### src/rtl/glitch_sweep_sequencer.sv
`default_nettype none
// ============================================================================
//  Module      : glitch_sweep_sequencer
//  Description : Drives a target through repeated reset / delay / glitch /
//                wait attempts, sweeping glitch delay and width until the
//                target reports a success code or the sweep is exhausted.
//  Revision    : 1.0  initial release
// ============================================================================
module glitch_sweep_sequencer #(
    parameter logic [15:0] RESET_DURATION = 16'h0010,
    parameter logic [15:0] DELAY_MIN      = 16'h0001,
    parameter logic [15:0] DELAY_MAX      = 16'h0300,
    parameter logic [15:0] LEN_MIN        = 16'h0180,
    parameter logic [15:0] LEN_MAX        = 16'h0200,
    parameter logic [23:0] TIMEOUT        = 24'h100000,
    parameter logic [7:0]  SUCCESS_CODE   = 8'h88
) (
    input  logic        CLK,
    input  logic        RST_N,
    input  logic        start,
    input  logic        abort,
    input  logic [7:0]  debug_code,
    input  logic        debug_valid,
    output logic        reset_req,
    output logic        glitch_en,
    output logic        busy,
    output logic        hit,
    output logic        sweep_done,
    output logic        attempt_stb,
    output logic [15:0] cur_delay,
    output logic [15:0] cur_len
);

    localparam logic [2:0] ST_IDLE = 3'd0;
    localparam logic [2:0] ST_RST  = 3'd1;
    localparam logic [2:0] ST_DLY  = 3'd2;
    localparam logic [2:0] ST_GLT  = 3'd3;
    localparam logic [2:0] ST_WAIT = 3'd4;
    localparam logic [2:0] ST_NEXT = 3'd5;
    localparam logic [2:0] ST_HIT  = 3'd6;

    // Counter loads are "cycles - 1"; a zero duration still costs one cycle.
    localparam logic [23:0] RST_LOAD  = (RESET_DURATION == 16'h0000) ? 24'h000000
                                        : {8'h00, RESET_DURATION - 16'h0001};
    localparam logic [23:0] WAIT_LOAD = (TIMEOUT == 24'h000000) ? 24'h000000
                                        : TIMEOUT - 24'h000001;

    logic [2:0]  state_q, state_d;
    logic [23:0] cnt_q, cnt_d;
    logic [15:0] delay_q, delay_d;
    logic [15:0] len_q, len_d;
    logic        reset_req_q, glitch_en_q, attempt_stb_q, sweep_done_q;

    logic        w_success;
    logic        w_cnt_zero;
    logic [2:0]  w_post_dly_state, w_post_rst_state;
    logic [23:0] w_post_dly_cnt, w_post_rst_cnt;

    assign w_success  = debug_valid && (debug_code == SUCCESS_CODE);
    assign w_cnt_zero = (cnt_q == 24'h000000);

    // Where to go once a phase ends; zero-length phases are skipped entirely.
    assign w_post_dly_state = (len_q != 16'h0000) ? ST_GLT : ST_WAIT;
    assign w_post_dly_cnt   = (len_q != 16'h0000) ? {8'h00, len_q - 16'h0001} : WAIT_LOAD;
    assign w_post_rst_state = (delay_q != 16'h0000) ? ST_DLY : w_post_dly_state;
    assign w_post_rst_cnt   = (delay_q != 16'h0000) ? {8'h00, delay_q - 16'h0001} : w_post_dly_cnt;

    // Next-state, counter and sweep-parameter logic; abort overrides everything
    always_comb begin
        state_d = state_q;
        cnt_d   = cnt_q;
        delay_d = delay_q;
        len_d   = len_q;
        if (abort) begin
            state_d = ST_IDLE;
            cnt_d   = 24'h000000;
        end else begin
            case (state_q)
                ST_IDLE, ST_HIT: begin
                    if (start) begin
                        delay_d = DELAY_MIN;
                        len_d   = LEN_MIN;
                        state_d = ST_RST;
                        cnt_d   = RST_LOAD;
                    end
                end
                ST_RST: begin
                    if (w_cnt_zero) begin
                        state_d = w_post_rst_state;
                        cnt_d   = w_post_rst_cnt;
                    end else begin
                        cnt_d = cnt_q - 24'h000001;
                    end
                end
                ST_DLY: begin
                    if (w_cnt_zero) begin
                        state_d = w_post_dly_state;
                        cnt_d   = w_post_dly_cnt;
                    end else begin
                        cnt_d = cnt_q - 24'h000001;
                    end
                end
                ST_GLT: begin
                    if (w_cnt_zero) begin
                        state_d = ST_WAIT;
                        cnt_d   = WAIT_LOAD;
                    end else begin
                        cnt_d = cnt_q - 24'h000001;
                    end
                end
                ST_WAIT: begin
                    // Success takes priority over a timeout in the same cycle
                    if (w_success) begin
                        state_d = ST_HIT;
                        cnt_d   = 24'h000000;
                    end else if (w_cnt_zero) begin
                        state_d = ST_NEXT;
                    end else begin
                        cnt_d = cnt_q - 24'h000001;
                    end
                end
                ST_NEXT: begin
                    if (delay_q < DELAY_MAX) begin
                        delay_d = delay_q + 16'h0001;
                        state_d = ST_RST;
                        cnt_d   = RST_LOAD;
                    end else if (len_q < LEN_MAX) begin
                        delay_d = DELAY_MIN;
                        len_d   = len_q + 16'h0001;
                        state_d = ST_RST;
                        cnt_d   = RST_LOAD;
                    end else begin
                        state_d = ST_IDLE;
                    end
                end
                default: begin
                    state_d = ST_IDLE;
                    cnt_d   = 24'h000000;
                end
            endcase
        end
    end

    // State registers; strobes and drive outputs are registered from the next state
    always_ff @(posedge CLK or negedge RST_N) begin
        if (!RST_N) begin
            state_q       <= ST_IDLE;
            cnt_q         <= 24'h000000;
            delay_q       <= 16'h0000;
            len_q         <= 16'h0000;
            reset_req_q   <= 1'b0;
            glitch_en_q   <= 1'b0;
            attempt_stb_q <= 1'b0;
            sweep_done_q  <= 1'b0;
        end else begin
            state_q       <= state_d;
            cnt_q         <= cnt_d;
            delay_q       <= delay_d;
            len_q         <= len_d;
            reset_req_q   <= (state_d == ST_RST);
            glitch_en_q   <= (state_d == ST_GLT);
            attempt_stb_q <= (state_d == ST_NEXT);
            sweep_done_q  <= (state_d == ST_NEXT) && (delay_q >= DELAY_MAX) && (len_q >= LEN_MAX);
        end
    end

    assign reset_req   = reset_req_q;
    assign glitch_en   = glitch_en_q;
    assign attempt_stb = attempt_stb_q;
    assign sweep_done  = sweep_done_q;
    assign busy        = (state_q != ST_IDLE) && (state_q != ST_HIT);
    assign hit         = (state_q == ST_HIT);
    assign cur_delay   = delay_q;
    assign cur_len     = len_q;

endmodule
`default_nettype wire

### config.mk
export PLATFORM = ihp-sg13g2
export DESIGN_NAME = glitch_sweep_sequencer
export DESIGN_NICKNAME = d
export VERILOG_FILES = /design/src/rtl/glitch_sweep_sequencer.sv
export SDC_FILE = /design/constraint.sdc
export NUM_CORES = 1
export LEC_CHECK = 0
export ABC_AREA = 1
export BUFFER_PORTS_ARGS = -buffer_cell sg13g2_buf_2
export CAP_MARGIN = 20
export CORE_MARGIN = 22
export CORE_UTILIZATION = 35
export DETAILED_ROUTE_END_ITERATION = 12
export HOLD_SLACK_MARGIN = 0.15
export PLACE_DENSITY = 0.55
export SYNTH_ARGS = -nofsm -noshare
export SYNTH_HDL_FRONTEND = slang
export SYNTH_SLANG_ARGS = --single-unit
### constraint.sdc
create_clock -name CLK -period 6 [get_ports CLK]
set_clock_uncertainty 0.15 [all_clocks]
set_input_delay 1.2 -clock CLK [delete_from_list [all_inputs] [get_ports CLK]]
set_output_delay 1.2 -clock CLK [all_outputs]
set_load 0.05 [all_outputs]
==> results of run 1 <==
## per-layer routing
metal	global-route usage, %	wire [um]	vias up
Metal5	0	0	-
Metal2	14.2	7350	1523
Metal4	0	175	0
Metal1	-	-	1840
Metal3	9.22	6120	49
## per-stage QoR
stage	utilization, %	cell area (um^2)	hold slack (ns)
after floorplan	-	6760	0.116
after global placement	37.8	7100	0.126
after detailed placement	37.8	7100	0.132
after CTS	40.2	7560	0.159
after global routing	40.2	7560	0.177
final	40.2	7560	0.151
## worst register-to-register path: stages, from the launching register on
cell and delay, ns:
dfrbpq_1 0.20, nor2_2 0.11, nand2_2 0.09, nor2_2 0.10, nand4_1 0.21, nor3_2 0.20
nand3_1 0.27, nor3_2 0.16, nand2_2 0.07, buf_1 0.15, nor2_2 0.18, nand2_2 0.15
nand2_1 0.08, nand4_1 0.29, nand2_2 0.09, buf_1 0.21, buf_1 0.26, nand2_2 0.07
nand2_1 0.04
## kinds of logic (layout without fill, tap and decap cells)
kind of cell	Yosys count	after routing	share of synthesized area, %
xor+xnor	20	20	4.32
other cells	1	6	0.108
compound gates	81	81	11.4
simple gates	274	274	34.3
buf+inv	85	154	8.32
flops	57	57	41.6
## what timing repair did
item	in CTS	in global routing
hold endpoints to repair	2	0
hold buffers	2	0
resized for setup	0	0
## Yosys cell counts
| library cell | number | area, um^2 |
|---|---|---|
| nand2_1 | 86 | 624 |
| nor2_1 | 64 | 464 |
| inv_1 | 58 | 316 |
| dfrbpq_1 | 57 | 2790 |
| a21oi_1 | 40 | 363 |
| nand3_1 | 32 | 290 |
| o21ai_1 | 29 | 263 |
| nand2_2 | 24 | 261 |
| buf_1 | 20 | 145 |
| nor3_1 | 20 | 181 |
| xnor2_1 | 19 | 276 |
| nand2b_1 | 13 | 118 |
| nor2b_1 | 13 | 118 |
| a22oi_1 | 8 | 86.8 |
| nand4_1 | 5 | 54.4 |
| a21o_1 | 4 | 50.8 |
| and2_1 | 4 | 36.3 |
| buf_2 | 4 | 36.3 |
| nor2_2 | 4 | 43.5 |
| and3_1 | 2 | 25.4 |
| buf_8 | 2 | 47.2 |
| nor3_2 | 2 | 32.7 |
| nor4_1 | 2 | 21.8 |
| buf_4 | 1 | 14.5 |
| nand3b_1 | 1 | 12.7 |
| or2_1 | 1 | 9.07 |
| or4_1 | 1 | 14.5 |
| tielo | 1 | 7.26 |
| xor2_1 | 1 | 14.5 |
## cell type report
class / count / share of cell area (%)
timing repair buffer: 72 / 8.20
multi-input combinational: 375 / 44.4
tie: 6 / 0.576
clock buffer: 17 / 5.18
inverter: 58 / 4.17
sequential: 57 / 36.9
clock inverter: 7 / 0.504
## where the power goes
group          internal (mW)  switching (mW)  total, mW
clock network          0.204           0.119      0.323
registers              0.591          0.0353      0.626
logic                  0.155           0.296      0.451
total                  0.950           0.450       1.40
## flip-flops by register name, summed over array words and instances (netlist names)
signal,count
attempt_stb,1
state_q,3
cur_len,16
cur_delay,10
cnt_q,24
glitch_en,1
reset_req,1
sweep_done,1
## worst paths after layout
path | startpoint | end | slack, ns | cells past startpoint
worst max-delay path | cnt_q[0] | cnt_q[15] | 2.79 | 18
worst min-delay path | cnt_q[9] | cnt_q[9] | 0.15 | 2
worst max register to register | cnt_q[0] | cnt_q[15] | 2.79 | 18
worst min register to register | cnt_q[9] | cnt_q[9] | 0.15 | 2
max in group asynchronous | RST_N | cur_len[9] | 4.03 | 4
min in group asynchronous | RST_N | glitch_en | 0.92 | 1
==> summary.txt, run 1 <==
Clocking
  – TritonCTS Buffers: 17
  – Clock Path Buffers: 2
  – Root buffer cell: buf_4
  – Clock transition at path regs: 0.03 ns
  – Worst-Skew Late Latency: 0.34 ns
  – CTS tree: done
  – Num Clock Sinks: 57
  – Post-CTS Setup Bufs: 0
  – H-tree Lvls: 4

Power
  – Power, Total: 1.40 mW
  – LEAKAGE: 726 nW
  – Worst vdd ir: 1.84 mV
  – P per Cell Area: 185 mW/mm^2

Synth
  – Synthesized area: 0.00672 mm^2
  – Seq/Total Area, Yosys: 41.6%
  – Synthesized area per cell: 13.0 um^2
  – Synth Register Bits: 57
  – Number of library cell types mapped by synthesis: 29
  – Syn. warnings: 1
  – Synthesized instance count: 518

Floorplanning
  – Starting density of the core: 35.7%
  – Die height: 183 um
  – Tap cells: 0
  – Placeable Area: 0.0188 mm^2
  – Ports: 51
  – Die X-Extent: 183 um
  – Die area: 0.0333 mm^2
  – Std-Cell Rows: 36

Timing
  – Max Slew Vio Count: 0
  – Post-Route Setup TNS: 0 ns
  – FMAX: 0.312 GHz
  – Final hold vios: 0
  – Max-fanout violation count: 1
  – # setup viols final: 0
  – Least-Margin Pin Slew: 0.385 ns
  – Min Clock Period, post-route: 3.21 ns
  – Unrepaired setup endpoints after global routing: false
  – Max-slew headroom: 84.7%
  – Setup WS post-layout: 2.79 ns
  – Final Cycle Share: 53.5%

Finish
  – Post-layout net count: 600
  – Multi-input logic area: 0.00336 mm^2
  – Fillers: 1247
  – Most common cell after layout, fill and taps aside: nand2_1
  – Seq. cell area: 0.00279 mm^2
  – Syn-to-layout area delta: 12.6%
  – Most frequent cells in the layout: nand2_1 (86), inv_1 (65), nor2_1 (64)
  – Final Non-Filler Cells: 592
  – ANT cells: 0
  – Share of cells above drive strength 1: 15.4%

Job
  – Max Cap Viol: 0

Drt
  – Final WL: 13600 um
  – Drt first pass iters: 4
  – Vias per cell: 5.76
  – Wirelength per Cell: 23.0 um
  – Via Count: 3412
  – Post-DRT Antenna Nets: 0
  – Post-route DRC: 0
  – Starting DRC count in detailed routing: 115

Place
  – Cell count after placement: 566
  – Final HPWL DP: 10900 um
  – PortBufs: 44
  – Setup WS pre-CTS: 2.79 ns
  – Routability cong.: 0.504

Critical path
  – Worst-path fanout max: 8
  – Crit path kind: reg -> reg
  – Critical Path AT: 3.27 ns
  – Startpoint types: register
  – Critical Path RT: 6.06 ns
  – CP cell instances: nor2_2 > nand2_2 > nor2_2 > nand4_1 > nor3_2 > nand3_1 > nor3_2 > nand2_2 > buf_1 > nor2_2 > nand2_2 > nand2_1 > nand4_1 > nand2_2 > buf_1 > buf_1 > nand2_2 > nand2_1
  – Top delay family on crit path: simple AND/OR/NAND/NOR gates
  – CP max stage delay: 0.29 ns
  – Crit end category: register
  – Worst path bufs/invs: 3
  – Most Frequent Cell on Critical Path: nand2_2
  – Critical-path top delay cell: nand4_1

GRT
  – Vias in the first global route: 3542
  – Initial antenna violation count: 0
  – Largest net degree at the start of global routing: 17
  – Total GRT Usage: 5.73%
  – First-pass GRT wire length: 21700 um
  – Final global-route overflow total: 0

Worst hold path
  – Hold crit path type: reg -> reg

Status
  – Failing checks: fanout limit
  – Status: finished with violations
No activity file was read; power rests on OpenSTA's default activity.
==> run 2: changes to the inputs <==
--- a/config.mk
+++ b/config.mk
@@ -5,14 +5,14 @@
 export SDC_FILE = /design/constraint.sdc
 export NUM_CORES = 1
 export LEC_CHECK = 0
-export ABC_AREA = 1
+export ABC_AREA = 0
 export BUFFER_PORTS_ARGS = -buffer_cell sg13g2_buf_2
 export CAP_MARGIN = 20
 export CORE_MARGIN = 22
 export CORE_UTILIZATION = 35
 export DETAILED_ROUTE_END_ITERATION = 12
 export HOLD_SLACK_MARGIN = 0.15
-export PLACE_DENSITY = 0.55
+export PLACE_DENSITY = 0.57
 export SYNTH_ARGS = -nofsm -noshare
 export SYNTH_HDL_FRONTEND = slang
 export SYNTH_SLANG_ARGS = --single-unit
==> constraint.sdc (replaced) <==
create_clock -name CLK -period 2.9 [get_ports CLK]
set_clock_uncertainty 0.15 [all_clocks]
set_input_delay 0.58 -clock CLK [delete_from_list [all_inputs] [get_ports CLK]]
set_output_delay 0.58 -clock CLK [all_outputs]
set_load 0.05 [all_outputs]
==> run 2 against run 1 <==
  * The run still ends with fanout limit unresolved
  * Sequential power increased by 100%
  * Flip-flop and latch count unchanged
  * Global-route usage increased by 0.27 points
  * Via count increased by 1.6%
  * Combinational power increased by 120%
  * Highest routed layer is now Metal5
==> summary.txt, run 2 <==
Critical path
  – R2R Path End: cnt_q[16]
  – Critical Path AT: 2.18 ns
  – Crit path kind: in -> reg
  – Startpoint types: primary input
  – Worst-path fanout max: 8
  – Crit path to: cnt_q[8]
  – Critical Path RT: 2.90 ns
  – Worst R2R Start: cnt_q[0]
  – R2R cell count: 9
  – Crit end category: register
  – CP Launch Point: debug_code[6]
  – Reg-to-reg slack, setup: 0.72 ns

Timing
  – Least-Margin Pin Slew: 0.374 ns
  – Setup WS post-layout: 0.720 ns
  – Max-fanout violation count: 1
  – Final hold vios: 0
  – Max-slew headroom: 85.1%
  – FMAX: 0.459 GHz
  – Max Slew Vio Count: 0
  – Unrepaired setup endpoints after global routing: false
  – Final Cycle Share: 75.2%
  – Post-Route Setup TNS: 0 ns
  – # setup viols final: 0
  – Min Clock Period, post-route: 2.18 ns

Power
  – Worst vdd ir: 7.23 mV
  – Power, Total: 3.40 mW
  – LEAKAGE: 774 nW
  – P per Cell Area: 428 mW/mm^2

Floorplanning
  – Die area: 0.0342 mm^2
  – Ports: 51
  – Std-Cell Rows: 37
  – Placeable Area: 0.0197 mm^2
  – Die X-Extent: 185 um
  – Starting density of the core: 35.4%
  – Tap cells: 0
  – Die height: 185 um

Finish
  – Max FFs per register: 24
  – Top reg by flops: cnt_q
  – Most frequent cells in the layout: o21ai_1 (61), dfrbpq_1 (57), nor2_1 (45), buf_2 (45), buf_1 (36)
  – Final Non-Filler Cells: 534
  – ANT cells: 0
  – Fillers: 1249
  – Post-layout net count: 542
  – Most common cell after layout, fill and taps aside: o21ai_1
  – Share of cells above drive strength 1: 14.0%
  – Syn-to-layout area delta: 14.2%

Clocking
  – Clock Path Buffers: 2
  – CTS tree: done
  – Clock transition at path regs: 0.03 ns
  – Hold Buf Count CTS: 1
  – TritonCTS Buffers: 17
  – Worst-Skew Late Latency: 0.30 ns
  – Num Clock Sinks: 57
  – H-tree Lvls: 4
  – PostCTS Resize Cnt: 0
  – Root buffer cell: buf_8
  – Post-CTS Setup Bufs: 0

Status
  – Failing checks: fanout limit
  – Status: finished with violations

Synth
  – Most frequent cell after synthesis: o21ai_1
  – Synthesized instance count: 475
  – Main area contributors after synthesis: dfrbpq_1 (40%), o21ai_1 (8.0%), nor2_1 (4.7%), nand3_1 (4.0%), xor2_1 (3.5%)
  – Top FF cell, synth: dfrbpq_1
  – Largest area contributor in the synthesized netlist: dfrbpq_1
  – Commonest cells in the netlist: o21ai_1 (61), dfrbpq_1 (57), nor2_1 (45)
  – Number of library cell types mapped by synthesis: 36
  – Synthesized area: 0.00695 mm^2
  – Share of the synthesized area in the top cell type: 40.2%
  – Synthesized area per cell: 14.6 um^2
  – Synth Register Bits: 57
  – Seq/Total Area, Yosys: 40.2%
  – Syn. warnings: 1

Drt
  – Metal3 wire length: 6600 um
  – Vias per cell: 6.49
  – Starting DRC count in detailed routing: 138
  – Wirelength per Cell: 27.1 um
  – Via Count: 3467
  – WL Metal2: 7520 um
  – Final WL: 14400 um
  – Post-route DRC: 0
  – Drt first pass iters: 4
  – DR WL Metal4: 297 um
  – Post-DRT Antenna Nets: 0
  – Max layer used: Metal5

GRT
  – Vias in the first global route: 3688
  – First-pass GRT wire length: 23500 um
  – Initial antenna violation count: 0
  – Total GRT Usage: 6.00%
  – Largest net degree at the start of global routing: 17
  – Final global-route overflow total: 0

Place
  – PortBufs: 44
  – Setup WS pre-CTS: 0.466 ns
  – Cell count after placement: 509
  – Final HPWL DP: 11300 um
  – Routability cong.: 0.492

Job
  – Max Cap Viol: 0

Worst hold path
  – Hold crit path type: reg -> reg
==> run 2: cells by family after synthesis <==
kind of cell           share of synthesized area, %
AND/OR/NAND/NOR                                29.6
XOR/XNOR                                       6.26
other                                         0.104
AO/OA/AOI/OAI                                  15.2
buffers and inverters                          8.40
flip-flops                                     40.2
multiplexers                                  0.261
==> run 2: worst max-delay path, stage by stage <==
cell	delay [ns]
buf_2	0.06
or4_1	0.20
or4_1	0.21
and3_1	0.15
a221oi_1	0.34
nand2_1	0.29
buf_1	0.22
o21ai_1	0.13
==> run 2: power by group <==
part	switching (mW)	internal [mW]
combinational	0.641	0.336
clock	0.316	0.832
sequential	0.0686	1.21
total	1.03	2.37
==> run 2: through the flow <==
stage          utilization (%)  hold slack [ns]  instance area, um^2
3_3_place_gp              36.3            0.117                 7140
4_1_cts                   40.4            0.155                 7940
6_report                  40.4            0.155                 7940
2_1_floorplan                -           0.0995                 6990
3_5_place_dp              36.3            0.123                 7140
5_1_grt                   40.4            0.174                 7940
==> run 2: cell type report <==
cell class	instances	area, um^2	area share (%)
Timing Repair Buffer	82	686	8.64
Tie cell	6	43.5	0.548
Inverter	11	59.9	0.754
Sequential cell	57	2790	35.2
Clock inverter	7	38.1	0.480
Multi-Input combinational cell	354	3570	45.0
Clock buffer	17	749	9.44
==> run 2: worst min-delay path by stage <==
stage / startpoint / end / slack (ns) / depth (start not counted)
2_1_floorplan: cnt_q[23] / cnt_q[23] / 0.1 / 2
3_3_place_gp: cnt_q[23] / cnt_q[23] / 0.12 / 2
3_5_place_dp: cnt_q[23] / cnt_q[23] / 0.12 / 2
4_1_cts: cnt_q[14] / cnt_q[14] / 0.16 / 2
5_1_grt: cnt_q[22] / cnt_q[22] / 0.17 / 2
6_report: cnt_q[14] / cnt_q[14] / 0.16 / 2
==> run 2: metal layers <==
metal / up-vias / track usage [%]
Metal3: 65 / 9.78
Metal4: 4 / 0
Metal5: - / 0
Metal2: 1594 / 14.8
Metal1: 1804 / -
==> run 3: changes to the inputs <==
==> constraint.sdc (replaced) <==
create_clock -name CLK -period 1.8 [get_ports CLK]
set_clock_uncertainty 0.15 [all_clocks]
set_input_delay 0.36 -clock CLK [delete_from_list [all_inputs] [get_ports CLK]]
set_output_delay 0.36 -clock CLK [all_outputs]
set_load 0.05 [all_outputs]
==> run 3 against run 2 <==
  * Flip-flop and latch count did not move
  * Hold slack got worse by 0.0067 ns
  * Highest routed layer is now Metal4
  * The run still ends with fanout limit unresolved
  * Power rose by 74%
  * Critical path depth fell by 4
  * Die area did not move
  * Final cell count rose by 12%
  * Sequential power rose by 60%
==> summary.txt, run 3 (same netlist as run 2, synthesis figures left out) <==
Critical path
  – CP Launch Point: state_q[2]
  – Crit end category: output port
  – Worst R2R Start: cur_delay[0]
  – Crit path to: busy
  – Worst-path fanout max: 8
  – Critical Path RT: 1.29 ns
  – Crit path kind: reg -> out
  – Startpoint types: register
  – Reg-to-reg slack, setup: 0.12 ns
  – Critical Path AT: 1.18 ns
  – R2R cell count: 8
  – R2R Path End: cnt_q[9]

Place
  – Routability cong.: 0.503
  – PortBufs: 44
  – Final HPWL DP: 12200 um

Floorplanning
  – Starting density of the core: 35.4%
  – Tap cells: 0
  – Placeable Area: 0.0197 mm^2
  – Ports: 51
  – Die height: 185 um
  – Die area: 0.0342 mm^2
  – Std-Cell Rows: 37
  – Die X-Extent: 185 um

Drt
  – Via Count: 3658
  – Starting DRC count in detailed routing: 208
  – WL Metal2: 8170 um
  – DR WL Metal4: 478 um
  – Vias per cell: 6.14
  – Wirelength per Cell: 26.2 um
  – Final WL: 15600 um
  – Metal3 wire length: 6980 um
  – Drt first pass iters: 4
  – Post-route DRC: 0
  – Post-DRT Antenna Nets: 0

Timing
  – Final Cycle Share: 93.8%
  – Min Clock Period, post-route: 1.69 ns
  – Final hold vios: 0
  – Hold Slack: 0.149 ns
  – Unrepaired setup endpoints after global routing: false
  – Max Slew Vio Count: 0
  – FMAX: 0.592 GHz
  – # setup viols final: 0
  – Least-Margin Pin Slew: 0.376 ns
  – Max-fanout violation count: 1
  – Max-slew headroom: 85.0%

Power
  – Worst vdd ir: 8.49 mV
  – Power, Total: 5.93 mW
  – P per Cell Area: 684 mW/mm^2
  – LEAKAGE: 739 nW

Clocking
  – Root buffer cell: buf_8
  – TritonCTS Buffers: 17
  – Clock Path Buffers: 2
  – Clock transition at path regs: 0.03 ns
  – Worst-Skew Late Latency: 0.29 ns
  – Num Clock Sinks: 57
  – H-tree Lvls: 4
  – CTS tree: done

GRT
  – Vias in the first global route: 3833
  – First-pass GRT wire length: 24900 um
  – Final global-route overflow total: 0
  – Largest net degree at the start of global routing: 17
  – Initial antenna violation count: 0
  – Total GRT Usage: 6.42%

Finish
  – Top reg by flops: cnt_q
  – Multi-input logic area: 0.00359 mm^2
  – Most frequent cells in the layout: buf_1 (76), o21ai_1 (61), dfrbpq_1 (56)
  – Post-layout net count: 596
  – Share of cells above drive strength 1: 16.8%
  – Syn-to-layout area delta: 24.7%
  – Seq. cell area: 0.00279 mm^2
  – Fillers: 1210
  – Max FFs per register: 24
  – Most common cell after layout, fill and taps aside: buf_1
  – ANT cells: 0

Job
  – Max Cap Viol: 0

Worst hold path
  – Hold crit path type: reg -> reg

Status
  – Failing checks: fanout limit
  – Status: finished with violations
## run 3: cell count changes in the layout (fill, tap and decap cells not counted), sizes merged
| cell | before | now |
|---|---|---|
| buf | 98 | 158 |
| dlygate4sd3 | 1 | 3 |
## run 3: how the worst min path moves through the flow
stage,to,cells past startpoint,slack (ns),start
2_1_floorplan,cnt_q[23],2,0.1,cnt_q[23]
3_3_place_gp,cnt_q[23],2,0.12,cnt_q[23]
3_5_place_dp,cnt_q[23],2,0.13,cnt_q[23]
4_1_cts,cnt_q[11],2,0.15,cnt_q[11]
5_1_grt,cnt_q[22],2,0.17,cnt_q[22]
6_report,cnt_q[11],2,0.15,cnt_q[11]
## run 3: timing repair
action / CTS / global route
setup endpoints to repair: 0 / 18
endpoints found under the hold margin: 6 / 0
hold buffers: 3 / 0
gates resized for setup: 0 / 2
setup buffers: 0 / 1
## run 3: per-layer routing
layer | global-route usage (%) | up-vias | part of all wire, %
Metal5 | 0 | - | 0
Metal4 | 0.106 | 0 | 3.1
Metal3 | 10.2 | 68 | 45
Metal2 | 16.1 | 1661 | 52
Metal1 | - | 1929 | -
## run 3: where the power goes
group	switching, mW	internal (mW)
logic	1.14	0.838
registers	0.0883	1.94
clock network	0.532	1.39
total	1.76	4.17
## run 3: metrics by stage
| step | instances | util, % | instance area, um^2 | setup TNS (ns) | worst slack (ns) |
|---|---|---|---|---|---|
| 6_report | 596 | 44.1 | 8670 | 0 | 0.112 |
| 5_1_grt | 596 | 44.1 | 8670 | 0 | 0.00337 |
| 4_1_cts | 595 | 44.0 | 8650 | 0 | 0.0811 |
| 3_5_place_dp | 560 | 39.4 | 7750 | -0.769 | -0.0706 |
| 3_3_place_gp | 560 | 39.4 | 7750 | -0.568 | -0.0430 |
| 2_1_floorplan | 480 | - | 7010 | -0.00210 | -0.00210 |
## run 3: cell type report
class,instances,area share [%]
Tie cell,6,0.502
Sequential cell,57,32.2
Multi-Input combinational cell,354,41.5
Timing Repair Buffer,136,15.4
Inverter,11,0.691
Clock inverter,7,0.440
Clock buffer,25,9.31
## run 3: critical path: stages (launching register included)
cell and delay [ns]:
dfrbpq_1 0.30, xnor2_1 0.15, and2_1 0.20, inv_1 0.09, buf_2 0.15
